==> src/rtl/rail_sequencer.sv <==
// N-rail power sequencer: ascending power-up gated on synchronised PG, descending power-down, latched faults.
// Optional build macro RAIL_SEQ_PG_DEBOUNCE_EN adds a per-rail debounce stage behind the PG synchroniser.
module rail_sequencer #(
  parameter int RAILS          = 4,
  parameter int SETTLE_CYCLES  = 1600,
  parameter int TIMEOUT_CYCLES = 65535
) (
  input  logic             sysclk,
  input  logic             rst_INV,
  input  logic             enable,
  input  logic             clear_fault,
  input  logic [RAILS-1:0] pg,
  output logic [RAILS-1:0] rail_en,
  output logic             all_good,
  output logic             fault,
  output logic [2:0]       fault_rail,
  output logic [2:0]       state
);

  typedef enum logic [2:0] {
    S_OFF       = 3'd0,
    S_RAMP_UP   = 3'd1,
    S_SETTLE_UP = 3'd2,
    S_ON        = 3'd3,
    S_RAMP_DOWN = 3'd4,
    S_FAULT     = 3'd5
  } state_e;

  localparam logic [15:0] SETTLE_LAST  = 16'(SETTLE_CYCLES - 1);
  localparam logic [15:0] DOWN_LAST    = 16'(SETTLE_CYCLES);
  localparam logic [15:0] TIMEOUT_LAST = 16'(TIMEOUT_CYCLES - 1);
  localparam logic [2:0]  LAST_RAIL    = 3'(RAILS - 1);

  state_e           r_state, w_nx_state;
  logic [15:0]      r_cnt, w_nx_cnt;
  logic [2:0]       r_idx, w_nx_idx;
  logic [RAILS-1:0] r_rail_en, w_nx_rail_en;
  logic [2:0]       r_fault_rail, w_nx_fault_rail;
  logic             r_all_good, r_fault;
  logic [RAILS-1:0] r_pg_m, r_pg_q, w_pg_s;
  logic             w_mon_en, w_bad, w_pg_cur;
  logic [2:0]       w_bad_idx;

  always_ff @(posedge sysclk or negedge rst_INV) begin
    if (!rst_INV) begin
      r_pg_m <= '0;
      r_pg_q <= '0;
    end else begin
      r_pg_m <= pg;
      r_pg_q <= r_pg_m;
    end
  end

`ifdef RAIL_SEQ_PG_DEBOUNCE_EN
  logic [RAILS-1:0][1:0] r_db_cnt;
  logic [RAILS-1:0]      r_pg_db;

  // A bit flips only once the synchroniser has disagreed with it for long enough.
  always_ff @(posedge sysclk or negedge rst_INV) begin
    if (!rst_INV) begin
      r_db_cnt <= '0;
      r_pg_db  <= '0;
    end else begin
      for (int k = 0; k < RAILS; k++) begin
        if (r_pg_q[k] == r_pg_db[k]) begin
          r_db_cnt[k] <= 2'd0;
        end else if (r_db_cnt[k] == 2'd2) begin
          r_pg_db[k]  <= r_pg_q[k];
          r_db_cnt[k] <= 2'd0;
        end else begin
          r_db_cnt[k] <= r_db_cnt[k] + 2'd1;
        end
      end
    end
  end

  assign w_pg_s = r_pg_db;
`else
  assign w_pg_s = r_pg_q;
`endif

  assign w_mon_en = (r_state == S_RAMP_UP) || (r_state == S_SETTLE_UP) || (r_state == S_ON);

  // Descending scan so the lowest failing rail is the one reported.
  always_comb begin
    w_bad     = 1'b0;
    w_bad_idx = 3'd0;
    w_pg_cur  = 1'b0;
    for (int k = RAILS - 1; k >= 0; k--) begin
      if (3'(k) == r_idx) w_pg_cur = w_pg_s[k];
      if (w_mon_en && !w_pg_s[k] &&
          ((3'(k) < r_idx) || ((3'(k) == r_idx) && (r_state != S_RAMP_UP)))) begin
        w_bad     = 1'b1;
        w_bad_idx = 3'(k);
      end
    end
  end

  always_comb begin
    w_nx_state      = r_state;
    w_nx_cnt        = r_cnt;
    w_nx_idx        = r_idx;
    w_nx_rail_en    = r_rail_en;
    w_nx_fault_rail = r_fault_rail;
    case (r_state)
      S_OFF: begin
        if (enable) begin
          w_nx_state      = S_RAMP_UP;
          w_nx_rail_en    = '0;
          w_nx_rail_en[0] = 1'b1;
          w_nx_idx        = 3'd0;
          w_nx_cnt        = 16'd0;
        end
      end
      S_RAMP_UP: begin
        if (w_bad) begin
          w_nx_state      = S_FAULT;
          w_nx_rail_en    = '0;
          w_nx_fault_rail = w_bad_idx;
        end else if (!enable) begin
          w_nx_state = S_RAMP_DOWN;
          w_nx_cnt   = 16'd0;
        end else if (w_pg_cur) begin
          w_nx_state = S_SETTLE_UP;
          w_nx_cnt   = 16'd0;
        end else if (r_cnt == TIMEOUT_LAST) begin
          w_nx_state      = S_FAULT;
          w_nx_rail_en    = '0;
          w_nx_fault_rail = r_idx;
        end else begin
          w_nx_cnt = r_cnt + 16'd1;
        end
      end
      S_SETTLE_UP: begin
        if (w_bad) begin
          w_nx_state      = S_FAULT;
          w_nx_rail_en    = '0;
          w_nx_fault_rail = w_bad_idx;
        end else if (!enable) begin
          w_nx_state = S_RAMP_DOWN;
          w_nx_cnt   = 16'd0;
        end else if (r_cnt == SETTLE_LAST) begin
          w_nx_cnt = 16'd0;
          if (r_idx == LAST_RAIL) begin
            w_nx_state = S_ON;
          end else begin
            w_nx_state = S_RAMP_UP;
            w_nx_idx   = r_idx + 3'd1;
            for (int k = 0; k < RAILS; k++)
              if (3'(k) == r_idx + 3'd1) w_nx_rail_en[k] = 1'b1;
          end
        end else begin
          w_nx_cnt = r_cnt + 16'd1;
        end
      end
      S_ON: begin
        if (w_bad) begin
          w_nx_state      = S_FAULT;
          w_nx_rail_en    = '0;
          w_nx_fault_rail = w_bad_idx;
        end else if (!enable) begin
          w_nx_state = S_RAMP_DOWN;
          w_nx_cnt   = 16'd0;
        end
      end
      S_RAMP_DOWN: begin
        // Rail idx is dropped on the first cycle here, then settles for SETTLE_CYCLES.
        for (int k = 0; k < RAILS; k++)
          if (3'(k) == r_idx) w_nx_rail_en[k] = 1'b0;
        if (r_cnt == DOWN_LAST) begin
          w_nx_cnt = 16'd0;
          if (r_idx == 3'd0) w_nx_state = S_OFF;
          else               w_nx_idx   = r_idx - 3'd1;
        end else begin
          w_nx_cnt = r_cnt + 16'd1;
        end
      end
      S_FAULT: begin
        w_nx_rail_en = '0;
        if (clear_fault && !enable) begin
          w_nx_state      = S_OFF;
          w_nx_fault_rail = 3'd0;
          w_nx_idx        = 3'd0;
          w_nx_cnt        = 16'd0;
        end
      end
      default: begin
        w_nx_state   = S_OFF;
        w_nx_rail_en = '0;
        w_nx_idx     = 3'd0;
        w_nx_cnt     = 16'd0;
      end
    endcase
  end

  always_ff @(posedge sysclk or negedge rst_INV) begin
    if (!rst_INV) begin
      r_state      <= S_OFF;
      r_cnt        <= 16'd0;
      r_idx        <= 3'd0;
      r_rail_en    <= '0;
      r_fault_rail <= 3'd0;
      r_all_good   <= 1'b0;
      r_fault      <= 1'b0;
    end else begin
      r_state      <= w_nx_state;
      r_cnt        <= w_nx_cnt;
      r_idx        <= w_nx_idx;
      r_rail_en    <= w_nx_rail_en;
      r_fault_rail <= w_nx_fault_rail;
      r_all_good   <= (w_nx_state == S_ON);
      r_fault      <= (w_nx_state == S_FAULT);
    end
  end

  assign rail_en    = r_rail_en;
  assign all_good   = r_all_good;
  assign fault      = r_fault;
  assign fault_rail = r_fault_rail;
  assign state      = r_state;

endmodule
==> config.mk <==
export PLATFORM = ihp-sg13g2
export DESIGN_NAME = rail_sequencer
export DESIGN_NICKNAME = d
export VERILOG_FILES = /design/src/rtl/rail_sequencer.sv
export SDC_FILE = /design/constraint.sdc
export NUM_CORES = 1
export LEC_CHECK = 0
export BUFFER_PORTS_ARGS = -buffer_cell sg13g2_buf_2
export CAP_MARGIN = 30
export CORE_MARGIN = 20
export CORE_UTILIZATION = 33
export CTS_CLUSTER_SIZE = 4
export DETAILED_ROUTE_END_ITERATION = 8
export SKIP_CTS_REPAIR_TIMING = 1
export SLEW_MARGIN = 30
export SYNTH_ARGS = -nofsm -noshare
export SYNTH_HDL_FRONTEND = slang
export SYNTH_SLANG_ARGS = --single-unit
==> constraint.sdc <==
create_clock -name sysclk -period 2.2 [get_ports sysclk]
set_input_delay 0.66 -clock sysclk [delete_from_list [all_inputs] [get_ports sysclk]]
set_output_delay 0.66 -clock sysclk [all_outputs]
set_load 0.005 [all_outputs]
* Word-level counts from Yosys, hierarchy flattened *
Cells that the tools add are included.

operators by class
  add/sub/neg operators = 3
  equal/unequal tests = 46
  bitwise gates (word level) = 1
  reduce and logical (&&, ||, !) cells = 37
  mux-type cells = 74
  order comparisons = 4

operator list
  cell                                                   count
  2-to-1 mux 16 bit                                      12
  case mux 16 bit (6 select lines)                       1
  2-to-1 mux 3 bit                                       29
  2-to-1 mux 4 bit                                       10
  AND reduction 10 bit                                   4
  equality test 16 x 11 -> 1 bit, second input constant  2
  != test 2 bit, second input constant                   15
  case mux 4 bit (5 select lines)                        1
  != test 3 x 2 -> 1 bit, second input constant          6
  case mux 3 bit (6 select lines)                        1
  adder 16 x 1 -> 16 bit, second input constant          1
  equality test 16 bit, second input constant            1
  2-to-1 mux 1 bit                                       16
  case mux 3 bit (5 select lines)                        1
  logical AND 1 bit                                      13
  equality test 2 x 3 -> 1 bit, first input constant     4
  equality test 3 x 2 -> 1 bit, second input constant    4
  != test 3 bit, second input constant                   4
  equality test 3 bit, second input constant             3
  zero test 3 bit                                        3
  case mux 3 bit (3 select lines)                        1
  AND reduction 9 bit                                    1
  AND reduction 7 bit                                    1
  equality test 1 x 3 -> 1 bit, first input constant     2
  15 further kinds                                       29

storage, ports and cells
  word-level logic and storage cells = 177
  register bits = 39
  input bits = 8

* Depth between registers and ports, before layout *
  depth after elaboration = 12
  mapped depth = 11
  mapped depth without buffers = 7

* Worst setup path after synthesis *
OpenSTA, ideal clock, no wires.

  path kind = in2reg
  start point = input port enable
  end point = register r_cnt[2]
  cell stages on the path = 9
  path slack = 0.469 ns
  arrival time = 1.612 ns
  required time = 2.081 ns
  cells stage by stage = buf_1 > nor2b_1 > nor3_1 > or2_1 > or4_1 > buf_1 > buf_4 > or4_1 > nand3_1

on the way
  longest elaborated chain between the ends = 4
  elaborated cells on any way between the ends = 12

ends and longest elaborated chain
  item                           line  source
  start: declaration             10    input logic enable,
  zero test 1 bit                180   if (clear_fault && !enable) begin
  logical AND 1 bit              180
  != test 2 bit (no line)        n/a
  AND reduction 7 bit (no line)  n/a
  end signal: assignment         207   r_cnt <= w_nx_cnt;
  end: declaration               35    logic [15:0] r_cnt, w_nx_cnt;

Several ways; a longest one is shown, not always the timed one. The select of a mux whose other input is x is not followed.
A chain may end at the register's enable or synchronous reset.

* Final worst setup path *
  start point = register r_idx[2]
  end point = register r_rail_en[2] (netlist: rail_en[2])

on the way
  longest elaborated chain between the ends = 10
  elaborated cells on any way between the ends = 44

ends and longest elaborated chain
  item                                                                                  line  source
  start: declaration                                                                    36    logic [2:0] r_idx, w_nx_idx;
  start signal: assignment                                                              208   r_idx <= w_nx_idx;
  parallel branches: the longest is 10 deep, another holds < comparator 2 x 3 -> 1 bit  n/a
  end signal: assignment                                                                209   r_rail_en <= w_nx_rail_en;
  end: declaration                                                                      37    logic [RAILS-1:0] r_rail_en, w_nx_rail_en;

Several ways; the timed one is not identified.

==> results.cfg <==
[cells_and_area]
area_growth_pct = 8.227
diodes = 0
final_area_um2 = 4750
drive_gt1_share_pct = 9.735
finish.utilization_pct = 37.77
fin_nets = 348
nFillCells = 815
fin_cells = 339

[floorplan]
core_area_um2 = 12580
num_tap_cells = 0
initial_utilization_pct = 34.90
fp.dieH_um = 155.3
die_area_um2 = 24130
die_w_um = 155.3
io_pins = 20
num_rows = 29

[clocking]
path_clk_slew_ns = 0.04
clk_latency_ns = 0.23
cts-root-buf = buf_4
cts_tree = built
cts.htree.levels = 3
cts_made_buffers = 9
cts_num_sinks = 39
cts_buffer_depth = 2

[place]
gp_congestion = 0.4849
placedCellCount = 329
io_buffers = 19
dp_hpwl_um = 6569
placed_cell_area_um2 = 4614

[yosys]
ys.warnings.count = 1
synth_cells = 297
ys.flop_type = dfrbpq_1
avgSynthCellArea_um2 = 14.78
netlist_area_um2 = 4389
yosys_register_bits = 39
syn_nets = 305
synth_seq_area_share_pct = 43.53
ys_types = 32

[global_route]
metal2_usage_pct = 12.30
antenna_found_initial = 0
grt-ovfl-total = 0
grt.total_usage_pct = 4.978
grt_max_degree = 9
grt_pass1_vias = 2338
grt_use_metal3_pct = 8.102
use_metal4_pct = 0
grt_pass1_wl_um = 13820
gr-max-usage-layer = Metal2

[route]
wl_um = 8448
num_vias = 2300
dr.pass1.iters = 4
drt-wirelength-per-cell_um = 24.92
drtAntennaViolNets = 0
drt-vias-per-instance = 6.785
initialDrtViolationCount = 189
route.detailed.drc = 0

[critical_path]
worstPathMaxFanout = 8
crit_type = flop to flop
worstPathArrival_ns = 1.97
crit_chain = nor2_1 -> inv_1 -> a221oi_1 -> buf_1 -> nand2_1 -> a221oi_1 -> o21ai_1 -> a22oi_1
end_kind = flop
cpPeakStageDelay_ns = 0.42
crit_slowest_cell = a221oi_1
critPathBufInv = 2
r2r-start = r_idx[2]
worstPathRequired_ns = 2.30
cp_top_family = compound AO/OA/AOI/OAI gates
startpoint = r_idx[2]
crit_path_start_kind = flop
cpMostUsedCell = a221oi_1

[timing]
finalSetupViolCount = 0
slew_violations = 0
worstMarginPinSlew_ns = 0.4506
layout_min_cycle_time_ns = 1.866
slew_headroom_pct = 82.03
fin_setup_tns_ns = 0
finalCritPeriodShare_pct = 84.82
hold_violations = 0
drv_fanout = 0
max_freq_mhz = 535.9
fin_skew_ns = 0.008556
hold_ws_ns = 0.1944
rsz0062_at_grt = no

[flow_run]
drv_cap = 0

[hold_path]
min_path_type = flop to flop
min-delay-start = r_pg_m[2]

[run_status]
outcome = complete, no violations

[pwr]
leakage_nw = 504.4
worst_ir_drop_vdd_v = 0.005421
p_per_area_nw_per_um2 = 366.6
## stage by stage
step	setup WS (ns)	power [mW]
final	0.3340	1.741
after global routing	0.1778	1.828
after CTS	0.3598	1.752
after detailed placement	0.3062	1.442
after global placement	0.3515	1.442
after floorplan	0.4685	1.350
## cells in the final DEF (no fill, tap or decap)
cell type | Yosys | final
o21ai_1 | 42 | 42
dfrbpq_1 | 39 | 39
nor2_1 | 28 | 28
nand2_1 | 27 | 27
buf_1 | 8 | 27
a21oi_1 | 25 | 25
buf_2 | 3 | 20
inv_1 | 14 | 15
nand2b_1 | 13 | 13
nand3b_1 | 11 | 11
nand3_1 | 9 | 9
buf_4 | 3 | 9
or2_1 | 8 | 8
a221oi_1 | 7 | 7
nand4_1 | 7 | 7
nor2b_1 | 6 | 6
nor4_1 | 6 | 6
or4_1 | 6 | 6
nor3_1 | 5 | 5
and2_1 | 5 | 5
a21o_1 | 5 | 5
mux2_1 | 5 | 5
a22oi_1 | 4 | 4
and4_1 | 2 | 2
and3_1 | 2 | 2
inv_2 | 1 | 1
nor2b_2 | 1 | 1
nor2_2 | 1 | 1
mux4_1 | 1 | 1
nor4_2 | 1 | 1
or3_1 | 1 | 1
## synthesized netlist by cell type (2+ instances only)
cell	n	area, µm²
nand2_1	27	196.0
buf_2	3	27.22
nand4_1	7	76.20
a221oi_1	7	101.6
buf_1	8	58.06
a21o_1	5	63.50
nor3_1	5	45.36
a21oi_1	25	226.8
o21ai_1	42	381.0
and4_1	2	29.03
nor4_1	6	65.32
nor2b_1	6	54.43
mux2_1	5	90.72
buf_4	3	43.55
and3_1	2	25.40
or2_1	8	72.58
or4_1	6	87.09
nand2b_1	13	117.9
nor2_1	28	203.2
and2_1	5	45.36
dfrbpq_1	39	1911
nand3_1	9	81.65
a22oi_1	4	43.39
inv_1	14	76.20
nand3b_1	11	139.7
## sequential cells by signal, summed over array words and instances (netlist names)
| register | count |
|---|---|
| r_cnt | 16 |
| fault | 1 |
| fault_rail | 3 |
| r_pg_m | 4 |
| r_idx | 3 |
| state | 3 |
| r_pg_q | 4 |
| rail_en | 4 |
| all_good | 1 |
## where the power goes
part	switching, mW	internal (mW)
combinational	0.160	0.132
sequential	0.0715	1.07
clock	0.156	0.151
total	0.388	1.35
## worst register-to-register path, stage delays in order (launching register included)
cell and delay [ns]:
dfrbpq_1 0.26, nor2_1 0.18, inv_1 0.07, a221oi_1 0.23, buf_1 0.18, nand2_1 0.14
a221oi_1 0.42, o21ai_1 0.15, a22oi_1 0.10
## kinds of logic after synthesis
group                  after synthesis  synth area share, %
AO/OA/AOI/OAI                       83                18.60
buffers and inverters               30                5.374
multiplexers                         6                2.935
flip-flops                          39                43.53
AND/OR/NAND/NOR                    139                29.56
## cell type report
class | count | area (µm²) | area share [%]
clock inverters | 1 | 5.443 | 0.1146
flip-flops and latches | 39 | 1911 | 40.22
clock buffers | 9 | 130.6 | 2.750
inverters | 15 | 83.46 | 1.757
repair buffers | 47 | 377.4 | 7.945
multi-input cells | 228 | 2243 | 47.21
## final timing paths
| kind | depth (start not counted) | endpoint | slack, ns |
|---|---|---|---|
| min in group asynchronous | 1 | r_cnt[12] | 0.67 |
| max in group asynchronous | 3 | r_pg_q[0] | 1.08 |
| hold / removal | 0 | r_pg_q[2] | 0.19 |
| hold reg to reg | 0 | r_pg_q[2] | 0.19 |
| setup reg to reg | 8 | rail_en[2] | 0.33 |
| setup / recovery | 8 | rail_en[2] | 0.33 |
## metal layers
layer	wire length, µm	vias up	share of wire [%]
Metal1	-	1172	-
Metal2	4198	1045	50
Metal3	3881	81	46
Metal4	357	2	4.2
Metal5	11	-	0.13
No activity file was read; power rests on OpenSTA's default activity.
